**src/rtl/vdma_controller_pkg.sv**
```systemverilog
// Shared types for the vector DMA controller: FSM state encoding and transfer direction.
package vdma_controller_pkg;

    typedef enum logic [2:0] {
        IDLE     = 3'd0,
        SRC      = 3'd1,
        SRC_WAIT = 3'd2,
        DST      = 3'd3,
        DONE     = 3'd4
    } state_t;

    typedef enum logic {
        DIR_M2L = 1'b0,
        DIR_L2M = 1'b1
    } dir_t;

endpackage

```
**src/rtl/vdma_controller.sv**
```systemverilog
// Word-at-a-time DMA between main memory and a lane-local memory.
// One FSM with registered outputs; addresses and count live in the same block.
module vdma_controller
    import vdma_controller_pkg::*;
#(
    parameter int WIDTH       = 32,
    parameter int LANE_AWIDTH = 10
) (
    input  logic                   clk,
    input  logic                   reset,
    input  logic                   dma_en,
    input  logic                   dma_we,
    input  logic [WIDTH-1:0]       mem_addr,
    input  logic [WIDTH-1:0]       lane_addr,
    input  logic [WIDTH-1:0]       num_bytes,
    output logic                   dma_busy,
    output logic                   dma_done,
    output logic                   m_req,
    output logic                   m_we,
    output logic [WIDTH-1:0]       m_addr,
    output logic [WIDTH-1:0]       m_wdata,
    input  logic [WIDTH-1:0]       m_rdata,
    input  logic                   m_ack,
    output logic                   l_en,
    output logic                   l_we,
    output logic [LANE_AWIDTH-1:0] l_addr,
    output logic [WIDTH-1:0]       l_wdata,
    input  logic [WIDTH-1:0]       l_rdata
);

    state_t           state;
    dir_t             dir;
    logic [WIDTH-1:0] cnt;
    logic [WIDTH-1:0] data;
    logic             en_q;
    logic             got;
    logic             start;
    logic             step;
    logic [WIDTH-1:0] words;
    logic             unused;

    assign words   = num_bytes >> 2;
    assign start   = dma_en && !en_q && (words != '0);
    // A word is finished in DST: immediately for lane writes, on m_ack for memory writes.
    assign step    = (state == DST) && ((dir == DIR_M2L) || m_ack);
    assign m_wdata = data;
    assign l_wdata = data;
    assign unused  = ^{lane_addr[WIDTH-1:LANE_AWIDTH+2], lane_addr[1:0], num_bytes[1:0]};

    always_ff @(posedge clk) begin
        if (reset) begin
            state    <= IDLE;
            dir      <= DIR_M2L;
            cnt      <= '0;
            data     <= '0;
            en_q     <= 1'b0;
            got      <= 1'b0;
            dma_busy <= 1'b0;
            dma_done <= 1'b0;
            m_req    <= 1'b0;
            m_we     <= 1'b0;
            m_addr   <= '0;
            l_en     <= 1'b0;
            l_we     <= 1'b0;
            l_addr   <= '0;
        end else begin
            en_q <= dma_en;
            case (state)
                IDLE: begin
                    if (start) begin
                        dir      <= dir_t'(dma_we);
                        m_addr   <= mem_addr;
                        l_addr   <= lane_addr[LANE_AWIDTH+1:2];
                        cnt      <= words;
                        dma_busy <= 1'b1;
                        state    <= SRC;
                        if (dma_we) begin
                            l_en <= 1'b1;
                        end else begin
                            m_req <= 1'b1;
                            m_we  <= 1'b0;
                        end
                    end
                end
                SRC: begin
                    state <= SRC_WAIT;
                    if (dir == DIR_L2M) begin
                        l_en <= 1'b0;
                    end else if (m_ack) begin
                        data  <= m_rdata;
                        m_req <= 1'b0;
                        got   <= 1'b1;
                    end
                end
                SRC_WAIT: begin
                    if (dir == DIR_L2M) begin
                        data  <= l_rdata;
                        m_req <= 1'b1;
                        m_we  <= 1'b1;
                        state <= DST;
                    end else if (got || m_ack) begin
                        // An early ack already captured the word; a late ack with m_req low is ignored.
                        if (!got) data <= m_rdata;
                        got   <= 1'b0;
                        m_req <= 1'b0;
                        l_we  <= 1'b1;
                        state <= DST;
                    end
                end
                DST: begin
                    l_we <= 1'b0;
                    if (step) begin
                        m_req  <= 1'b0;
                        m_we   <= 1'b0;
                        cnt    <= cnt - WIDTH'(1);
                        m_addr <= m_addr + WIDTH'(4);
                        l_addr <= l_addr + LANE_AWIDTH'(1);
                        if (cnt == WIDTH'(1)) begin
                            dma_done <= 1'b1;
                            state    <= DONE;
                        end else begin
                            state <= SRC;
                            if (dir == DIR_L2M) l_en  <= 1'b1;
                            else                m_req <= 1'b1;
                        end
                    end
                end
                DONE: begin
                    dma_done <= 1'b0;
                    dma_busy <= 1'b0;
                    state    <= IDLE;
                end
                default: state <= IDLE;
            endcase
        end
    end

endmodule

```
**config.mk**
```make
export PLATFORM = asap7
export DESIGN_NAME = vdma_controller
export DESIGN_NICKNAME = d
export VERILOG_FILES = /design/src/rtl/vdma_controller_pkg.sv /design/src/rtl/vdma_controller.sv
export SDC_FILE = /design/constraint.sdc
export NUM_CORES = 1
export LEC_CHECK = 0
export BUFFER_PORTS_ARGS = -buffer_cell BUFx3_ASAP7_75t_R
export CORE_MARGIN = 0.75
export CORE_UTILIZATION = 57
export CORNER = TC
export DETAILED_ROUTE_END_ITERATION = 12
export GPL_TIMING_DRIVEN = 0
export PLACE_DENSITY = 0.94
export SLEW_MARGIN = 40
export SYNTH_ARGS = -nofsm -noshare
export SYNTH_HDL_FRONTEND = slang
export SYNTH_SLANG_ARGS = --single-unit
```
**constraint.sdc**
```tcl
# times in ps, capacitances in fF
create_clock -name clk -period 880 [get_ports clk]
set_input_delay 132 -clock clk [delete_from_list [all_inputs] [get_ports clk]]
set_output_delay 132 -clock clk [all_outputs]
set_load 1 [all_outputs]
```
* Word level (Yosys, flattened, before mapping)
Cells that the tools add are included.
Cells by class: mux-type cells 54, add/sub/neg operators 3, reduce and logical (&&, ||, !) cells 27, eq/ne operators 20, bitwise operators 1
Operators with widths (count):
- 32-bit 2-to-1 mux | 9
- 32-bit case mux with 2 select lines | 3
- 32-bit by 3-bit adder with 32-bit output, second input constant | 1
- 32-bit by 1-bit == test with 1-bit output, second input constant | 1
- 32-bit nonzero test | 1
- 32-bit by 1-bit subtractor with 32-bit output, second input constant | 1
- 1-bit 2-to-1 mux | 26
- 2-bit inequality test, second input constant | 12
- 10-bit 2-to-1 mux | 2
- 10-bit case mux with 2 select lines | 1
- 3-bit 2-to-1 mux | 5
- 5-bit AND reduction | 3
- 7-bit AND reduction | 2
- 3-bit case mux with 4 select lines | 1
- 3-bit AND reduction | 4
- 10-bit by 1-bit adder with 10-bit output, second input constant | 1
- 2-bit nonzero test | 5
- 1-bit case mux with 2 select lines | 4
- 3-bit by 2-bit == test with 1-bit output, second input constant | 2
- 3-bit inequality test, second input constant | 2
- 1-bit case mux with 3 select lines | 2
- 3-bit nonzero test | 2
- 1-bit case mux with 4 select lines | 1
- 2-bit AND reduction | 2
- other kinds (9) | 12
Storage, ports and cells: logic and storage cells 119, flip-flop bits (word level) 118, input bits 165, output and inout bits 112

* Logic depth before layout (Yosys ltp)
Gate-level depths: netlist of the first run.
depth in word-level cells 5, depth in mapped cells 9, mapped depth without buffers 6

* Worst setup path after synthesis of the first run
No wires, ideal clock.
path type in2reg, from in num_bytes[2], to reg m_addr[26], slack 491.0 ps, required time 873.2 ps, arrival time 382.2 ps, setup time 6.8 ps, buffers on the path 2, stages 7, cells stage by stage OR4x1 OR5x1 OA31x2 AO21x1 BUFx2 BUFx2 OA211x2
Between the ends: longest elaborated chain between the ends 4
Ends and longest elaborated chain:
- start, declared | line vdma_controller.sv:15 | input logic [WIDTH-1:0] num_bytes,
- 32-bit nonzero test | line vdma_controller.sv:43 | assign start = dma_en && !en_q && (words != '0);
- 1-bit logical AND | line vdma_controller.sv:43
- 2-bit inequality test (no line)
- 3-bit AND reduction (no line)
- end signal, assigned | line vdma_controller.sv:72 | m_addr <= mem_addr;
- end signal, assigned | line vdma_controller.sv:116 | m_addr <= m_addr + WIDTH'(4);
- end, declared | line vdma_controller.sv:20 | output logic [WIDTH-1:0] m_addr,
Every way passes these cells. A chain may end at the register's enable or synchronous reset.

* Worst setup path after layout of the first run
from reg state[0], to reg m_addr[25]
Between the ends: longest elaborated chain between the ends 4, elaborated cells between the ends (all ways) 8, classes of those cells eq/ne: 3; mux: 1; reduce/logical: 4
Ends and longest elaborated chain:
- start, declared | line vdma_controller.sv:31 | state_t state;
- start signal, assigned | line vdma_controller.sv:52 | state <= IDLE;
- start signal, assigned | line vdma_controller.sv:76 | state <= SRC;
- start signal, assigned | line vdma_controller.sv:86 | state <= SRC_WAIT;
- 3-bit by 2-bit == test with 1-bit output | line vdma_controller.sv:45, vdma_controller.sv:68
- 1-bit logical AND | line vdma_controller.sv:45 | assign step = (state == DST) && ((dir == DIR_M2L) || m_ack);
- 2-bit inequality test (no line)
- 3-bit AND reduction (no line)
Several ways; a longest one is shown, not always the timed one.

==> results.ini, run 1 <==
[setup_path]
r2r_slack_ps=500
crit_arrival_ps=448
path_max_fanout=10
timing.rr.start=state[0]
critPathLaunch=state[0]
cp_data_required_time_ps=948
cp-end-kind=flip-flop
critPathKind=flip-flop to flip-flop
critPathLaunchType=flip-flop
worstRegToRegCells=9
r2r-end=m_addr[25]

[clocking]
max-clock-path-buffers=2
clk_latency_ps=84
clock_sinks=118
post-cts-setup-buffer-count=0
tritoncts=built
htreeDepth=4
clk_pin_slew_ps=15
root_buffer=BUFx4
hold_buffers=0
cts_resized=0
numCtsBuffers=17

[route]
drt-total-wl_um=3250
vias=10516
via_per_inst=7.97
drc=0
dr.pass1.iters=4
wl_per_cell_um=2.46
drt_iter0_drc=257
antenna_left=0

[sta]
grt_setup_unrepaired=false
tightest_slew_ps=75.4
tns_ps=0
finalCritPeriodShare=0.432
finalClockSkew_ps=4.88
setup_viol=0
slew_headroom=0.764
slew_viol_final=0
fmax_mhz=2630
hold_violations=0
fin_crit_ps=380

[synth]
syn_inst=936
synth_fa_ha_area_frac=0
synth-main-ff-cell=DFFHQNx1
yosys.cell_types.count=30
avgSynthCellArea_um2=0.116
synth.cell_area_um2=108
synth_top_cell_area_share=0.318
ys_ff_latch=118
synth_compound_area_frac=0.326
yosys.area_share.simple=0.234
synth-xor-area-share=0.00296
netlist_top_cells_area=DFFHQNx1, AO21x1, BUFx2, OA211x2, AND3x1
yosysMostFrequentCell=DFFHQNx1
async_flop_share=0
synth_common_cells=DFFHQNx1, AO21x1, INVx1, BUFx2, AND3x1
synth_comb_area_leader=compound AO/OA/AOI/OAI gates
syn_nets=1101
ys_seq_area_frac=0.318
synth_top_area_cell=DFFHQNx1
ys_warn_count=1

[power_and_ir_drop]
power_density_mw_per_mm2=4760
ir_worst_vdd_v=0.00183
internal-power_uw=470
net-switching-power_uw=196
power_frac_seq=0.321
combPwrFrac=0.334
p_clk_frac=0.344
p_leak_uw=0.138
swShare=0.294

[global_route]
grt_pass1_wl_um=4850
grt_usage=0.166
grt_pass1_vias=9559
grt_max_degree=17
gr-total-overflow=0

[die]
die_h_um=15.3
ios=277
die_w_um=15.3
row_count=50
dieArea_um2=234
coreArea_um2=186
initial_core_util=0.582

[placement]
place_congestion=0.648
placed_cell_area_um2=133
numPortBuffers=252
place_hpwl_um=2440

[layout]
final_cell_area_um2=140
syn_to_final_growth_pct=29.4
drive_gt1_frac=0.433
final_nets=1372
n_antenna_cell=0

[hold_path]
worstHoldPathCells=1
hold_class=flip-flop to flip-flop
hold_start=dma_done
min_to=dma_done

[flow_run]
cap_viol_max_count=0

[status]
outcome=finished, final reports clean

[worst max-delay path by stage]
stage               cells after the start         end
finish                                  9  m_addr[25]
global route                            9  m_addr[25]
CTS                                     9  m_addr[25]
detailed placement                      8  m_addr[26]
global placement                        8  m_addr[26]
floorplan                               7  m_addr[26]
[cells by family after synthesis]
logic type      Yosys count
compound gates          320
xor+xnor                  2
buf+inv                 219
flops                   118
simple gates            277
[registers in the layout, summed over array words and instances, names as in the netlist]
signal,count
state,3
dma_busy,1
cnt,32
m_req,1
l_addr,10
m_addr,32
en_q,1
l_we,1
dma_done,1
l_wdata,32
dir,1
m_we,1
l_en,1
got,1
[per-layer routing]
| metal | routed length (um) | vias up | track usage | part of all wire |
|---|---|---|---|---|
| M1 | - | 3863 | - | - |
| M7 | 0 | - | 0 | 0 |
| M4 | 630 | 164 | 0.0617 | 0.19 |
| M2 | 945 | 5314 | 0.360 | 0.29 |
| M6 | 1 | 0 | 0 | 0.00031 |
| M3 | 1540 | 1173 | 0.343 | 0.47 |
| M5 | 128 | 2 | 0.0469 | 0.039 |
[metrics by stage]
stage	std cells	hold WS, ps	setup slack [ps]	power [uW]	util
6_report	1320	53.6	500	667	0.753
5_1_grt	1320	55.9	489	681	0.753
3_5_place_dp	1288	53.9	436	438	0.717
2_1_floorplan	936	51.7	491	367	-
4_1_cts	1320	54.1	511	664	0.753
3_3_place_gp	1288	53.3	437	435	0.717
[layout by cell type, fill, tap and decap left out, types with 9 or more instances in the layout]
cell / count
AND2x2: 31
AND3x1: 57
AND4x1: 21
AND5x1: 9
AO21x1: 114
AO32x1: 28
AOI21x1: 23
AOI221x1: 9
BUFx10: 19
BUFx2: 106
BUFx3: 252
DFFHQNx1: 118
INVx1: 111
NAND2x1: 29
NOR2x1: 42
OA211x2: 55
OA21x2: 36
OAI21x1: 28
OR3x1: 56
OR4x1: 17
[cell type report]
cell class                      instances  area (um2)
Clock inverter                          4       0.321
Multi-Input combinational cell        599        61.0
Sequential cell                       118        34.4
Timing Repair Buffer                  252        22.0
Inverter                              111        4.86
Buffer                                108        8.02
Fill cell                             921        45.8
Tap cell                              100        2.92
Clock buffer                           28        6.52
[critical path, stage by stage, from the launching register on]
cell and delay, ps:
DFFHQNx1 48, BUFx2 33, INVx1 40, AND3x1 40
BUFx2 39, BUFx2 44, BUFx2 53, OAI21x1 20
AO21x1 25, AOI21x1 12
[power groups by stage]
stage	Clock (uW)	Sequential, uW	Combinational (uW)
after global placement	0	218	217
after detailed placement	0	218	220
after floorplan	0	216	151
final	230	214	223
after CTS	229	214	221
after global routing	235	215	231
No activity file was read; power rests on OpenSTA's default activity.
==> inputs of run 2 (changes only) <==
--- a/config.mk
+++ b/config.mk
@@ -7,11 +7,11 @@
 export LEC_CHECK = 0
 export BUFFER_PORTS_ARGS = -buffer_cell BUFx3_ASAP7_75t_R
 export CORE_MARGIN = 0.75
-export CORE_UTILIZATION = 57
+export CORE_UTILIZATION = 53
 export CORNER = TC
 export DETAILED_ROUTE_END_ITERATION = 12
 export GPL_TIMING_DRIVEN = 0
-export PLACE_DENSITY = 0.94
+export PLACE_DENSITY = 0.89
 export SLEW_MARGIN = 40
 export SYNTH_ARGS = -nofsm -noshare
 export SYNTH_HDL_FRONTEND = slang
==> constraint.sdc (replaced) <==
# times in ps, capacitances in fF
create_clock -name clk -period 360 [get_ports clk]
set_input_delay 54 -clock clk [delete_from_list [all_inputs] [get_ports clk]]
set_output_delay 54 -clock clk [all_outputs]
set_load 1 [all_outputs]
==> results.ini, run 2 (synthesized netlist as in run 1, its figures left out) <==
[layout]
n_antenna_cell=0
seq_area_um2=34.4
multiInputGateArea_um2=61.0
drive_gt1_frac=0.442
syn_to_final_growth_pct=29.6
final_nets=1389
final_cell_mix=BUFx3, DFFHQNx1, AO21x1, BUFx2, INVx1
layout_commonest_cell=BUFx3
nFillCells=1072
utilization=0.701

[setup_path]
cp_data_required_time_ps=428
critPathKind=flip-flop to flip-flop
crit_arrival_ps=425
cp-end-kind=flip-flop
path_max_fanout=10
critPathLaunchType=flip-flop

[sta]
finalClockSkew_ps=6.34
slew_viol_final=0
fin_hold_ws_ps=1.25
setup_viol=0
slew_headroom=0.750
tns_ps=0
setup_slack_ps=2.90
fin_crit_ps=357
tightest_slew_ps=80.0
grt_setup_unrepaired=false
hold_violations=0
finalCritPeriodShare=0.992
fmax_mhz=2800

[power_and_ir_drop]
p_leak_uw=0.138
swShare=0.307
power_frac_seq=0.339
ir_worst_vdd_v=0.00405
power_density_mw_per_mm2=11000
power_uw=1540
internal-power_uw=1060
net-switching-power_uw=472
p_clk_frac=0.299
combPwrFrac=0.362

[die]
die_w_um=15.8
initial_core_util=0.541
row_count=52
ios=277
die_h_um=15.8
dieArea_um2=249
coreArea_um2=200

[route]
antenna_left=0
drc=0
drt_iter0_drc=334
wl_per_cell_um=2.45
drt-total-wl_um=3290
dr.pass1.iters=4
via_per_inst=7.85
vias=10533

[placement]
numPortBuffers=252
place_hpwl_um=2460
place_congestion=0.620
dp_slack_ps=-15.2

[clocking]
tritoncts=built
clock_sinks=118
clk_pin_slew_ps=15
max-clock-path-buffers=2
root_buffer=BUFx4
numCtsBuffers=17
clk_latency_ps=86
htreeDepth=4

[hold_path]
hold_class=input pin to flip-flop

[global_route]
grt_pass1_vias=9682
gr-total-overflow=0
grt_usage=0.157
grt_pass1_wl_um=4900
grt_max_degree=17

[flow_run]
cap_viol_max_count=0

[status]
outcome=finished, final reports clean

run 2: cell count changes in the layout (fill, tap and decap cells not counted):
| cell | previous run | this run |
|---|---|---|
| INVx1 | 111 | 110 |
| DFFHQNx1 | 118 | 117 |
| INVx5 | 1 | 0 |
| BUFx2 | 106 | 112 |
| INVx2 | 0 | 1 |
| BUFx10 | 19 | 20 |
| DFFHQNx2 | 0 | 1 |
| BUFx3 | 252 | 266 |
| INVx3 | 3 | 4 |
| BUFx24 | 5 | 1 |
run 2: final cells by class:
| type | count | share of cell area |
|---|---|---|
| timing repair buffer | 269 | 0.167 |
| tap | 104 | 0.0216 |
| clock buffer | 28 | 0.0370 |
| multi-input combinational | 599 | 0.435 |
| sequential | 118 | 0.245 |
| buffer | 108 | 0.0574 |
| inverter | 111 | 0.0347 |
| clock inverter | 4 | 0.00208 |
run 2: worst max-delay path, cell delays in order (launching register included):
cell	delay, ps
DFFHQNx1	58
OR4x1	46
BUFx6f	24
OR5x1	56
BUFx6f	28
OR4x1	51
OR4x1	41
AO21x1	23
AOI21x1	12
run 2: per-stage QoR:
stage / instance area, um2 / std cells
final: 140 / 1341
after CTS: 140 / 1333
after detailed placement: 133 / 1292
after global routing: 140 / 1341
after floorplan: 108 / 936
after global placement: 133 / 1292
run 2: what timing repair did:
item / 4_1_cts / 5_1_grt
setup endpoints to repair: 5 / 5
gates resized for setup: 3 / 1
pin swaps: 0 / 2
endpoints found under the hold margin: 5 / 0
hold buffers: 5 / 0
setup buffers: 4 / 8
run 2: worst paths after layout:
| path | from | end | slack (ps) | cells after the start |
|---|---|---|---|---|
| worst max-delay path | m_addr[5] | m_addr[31] | 3 | 8 |
| worst min-delay path | num_bytes[5] | cnt[3] | 1 | 3 |
| worst max register to register | m_addr[5] | m_addr[31] | 3 | 8 |
| worst min register to register | dma_done | dma_done | 53 | 1 |
run 2: power groups by stage:
stage / Combinational, uW / Sequential [uW] / Clock, uW
after floorplan: 369 / 528 / 0
after global placement: 534 / 533 / 0
after detailed placement: 538 / 534 / 0
after CTS: 546 / 521 / 460
after global routing: 576 / 523 / 474
final: 556 / 521 / 460
run 2: routing by layer:
metal  up-vias  routed length [um]  global-route usage
M1        3897                   -                   -
M2        5341                 999               0.335
M3        1138                1530               0.322
M4         157                 637              0.0702
M5           0                 121              0.0365
M6           0                   0                   0
M7           -                   0                   0
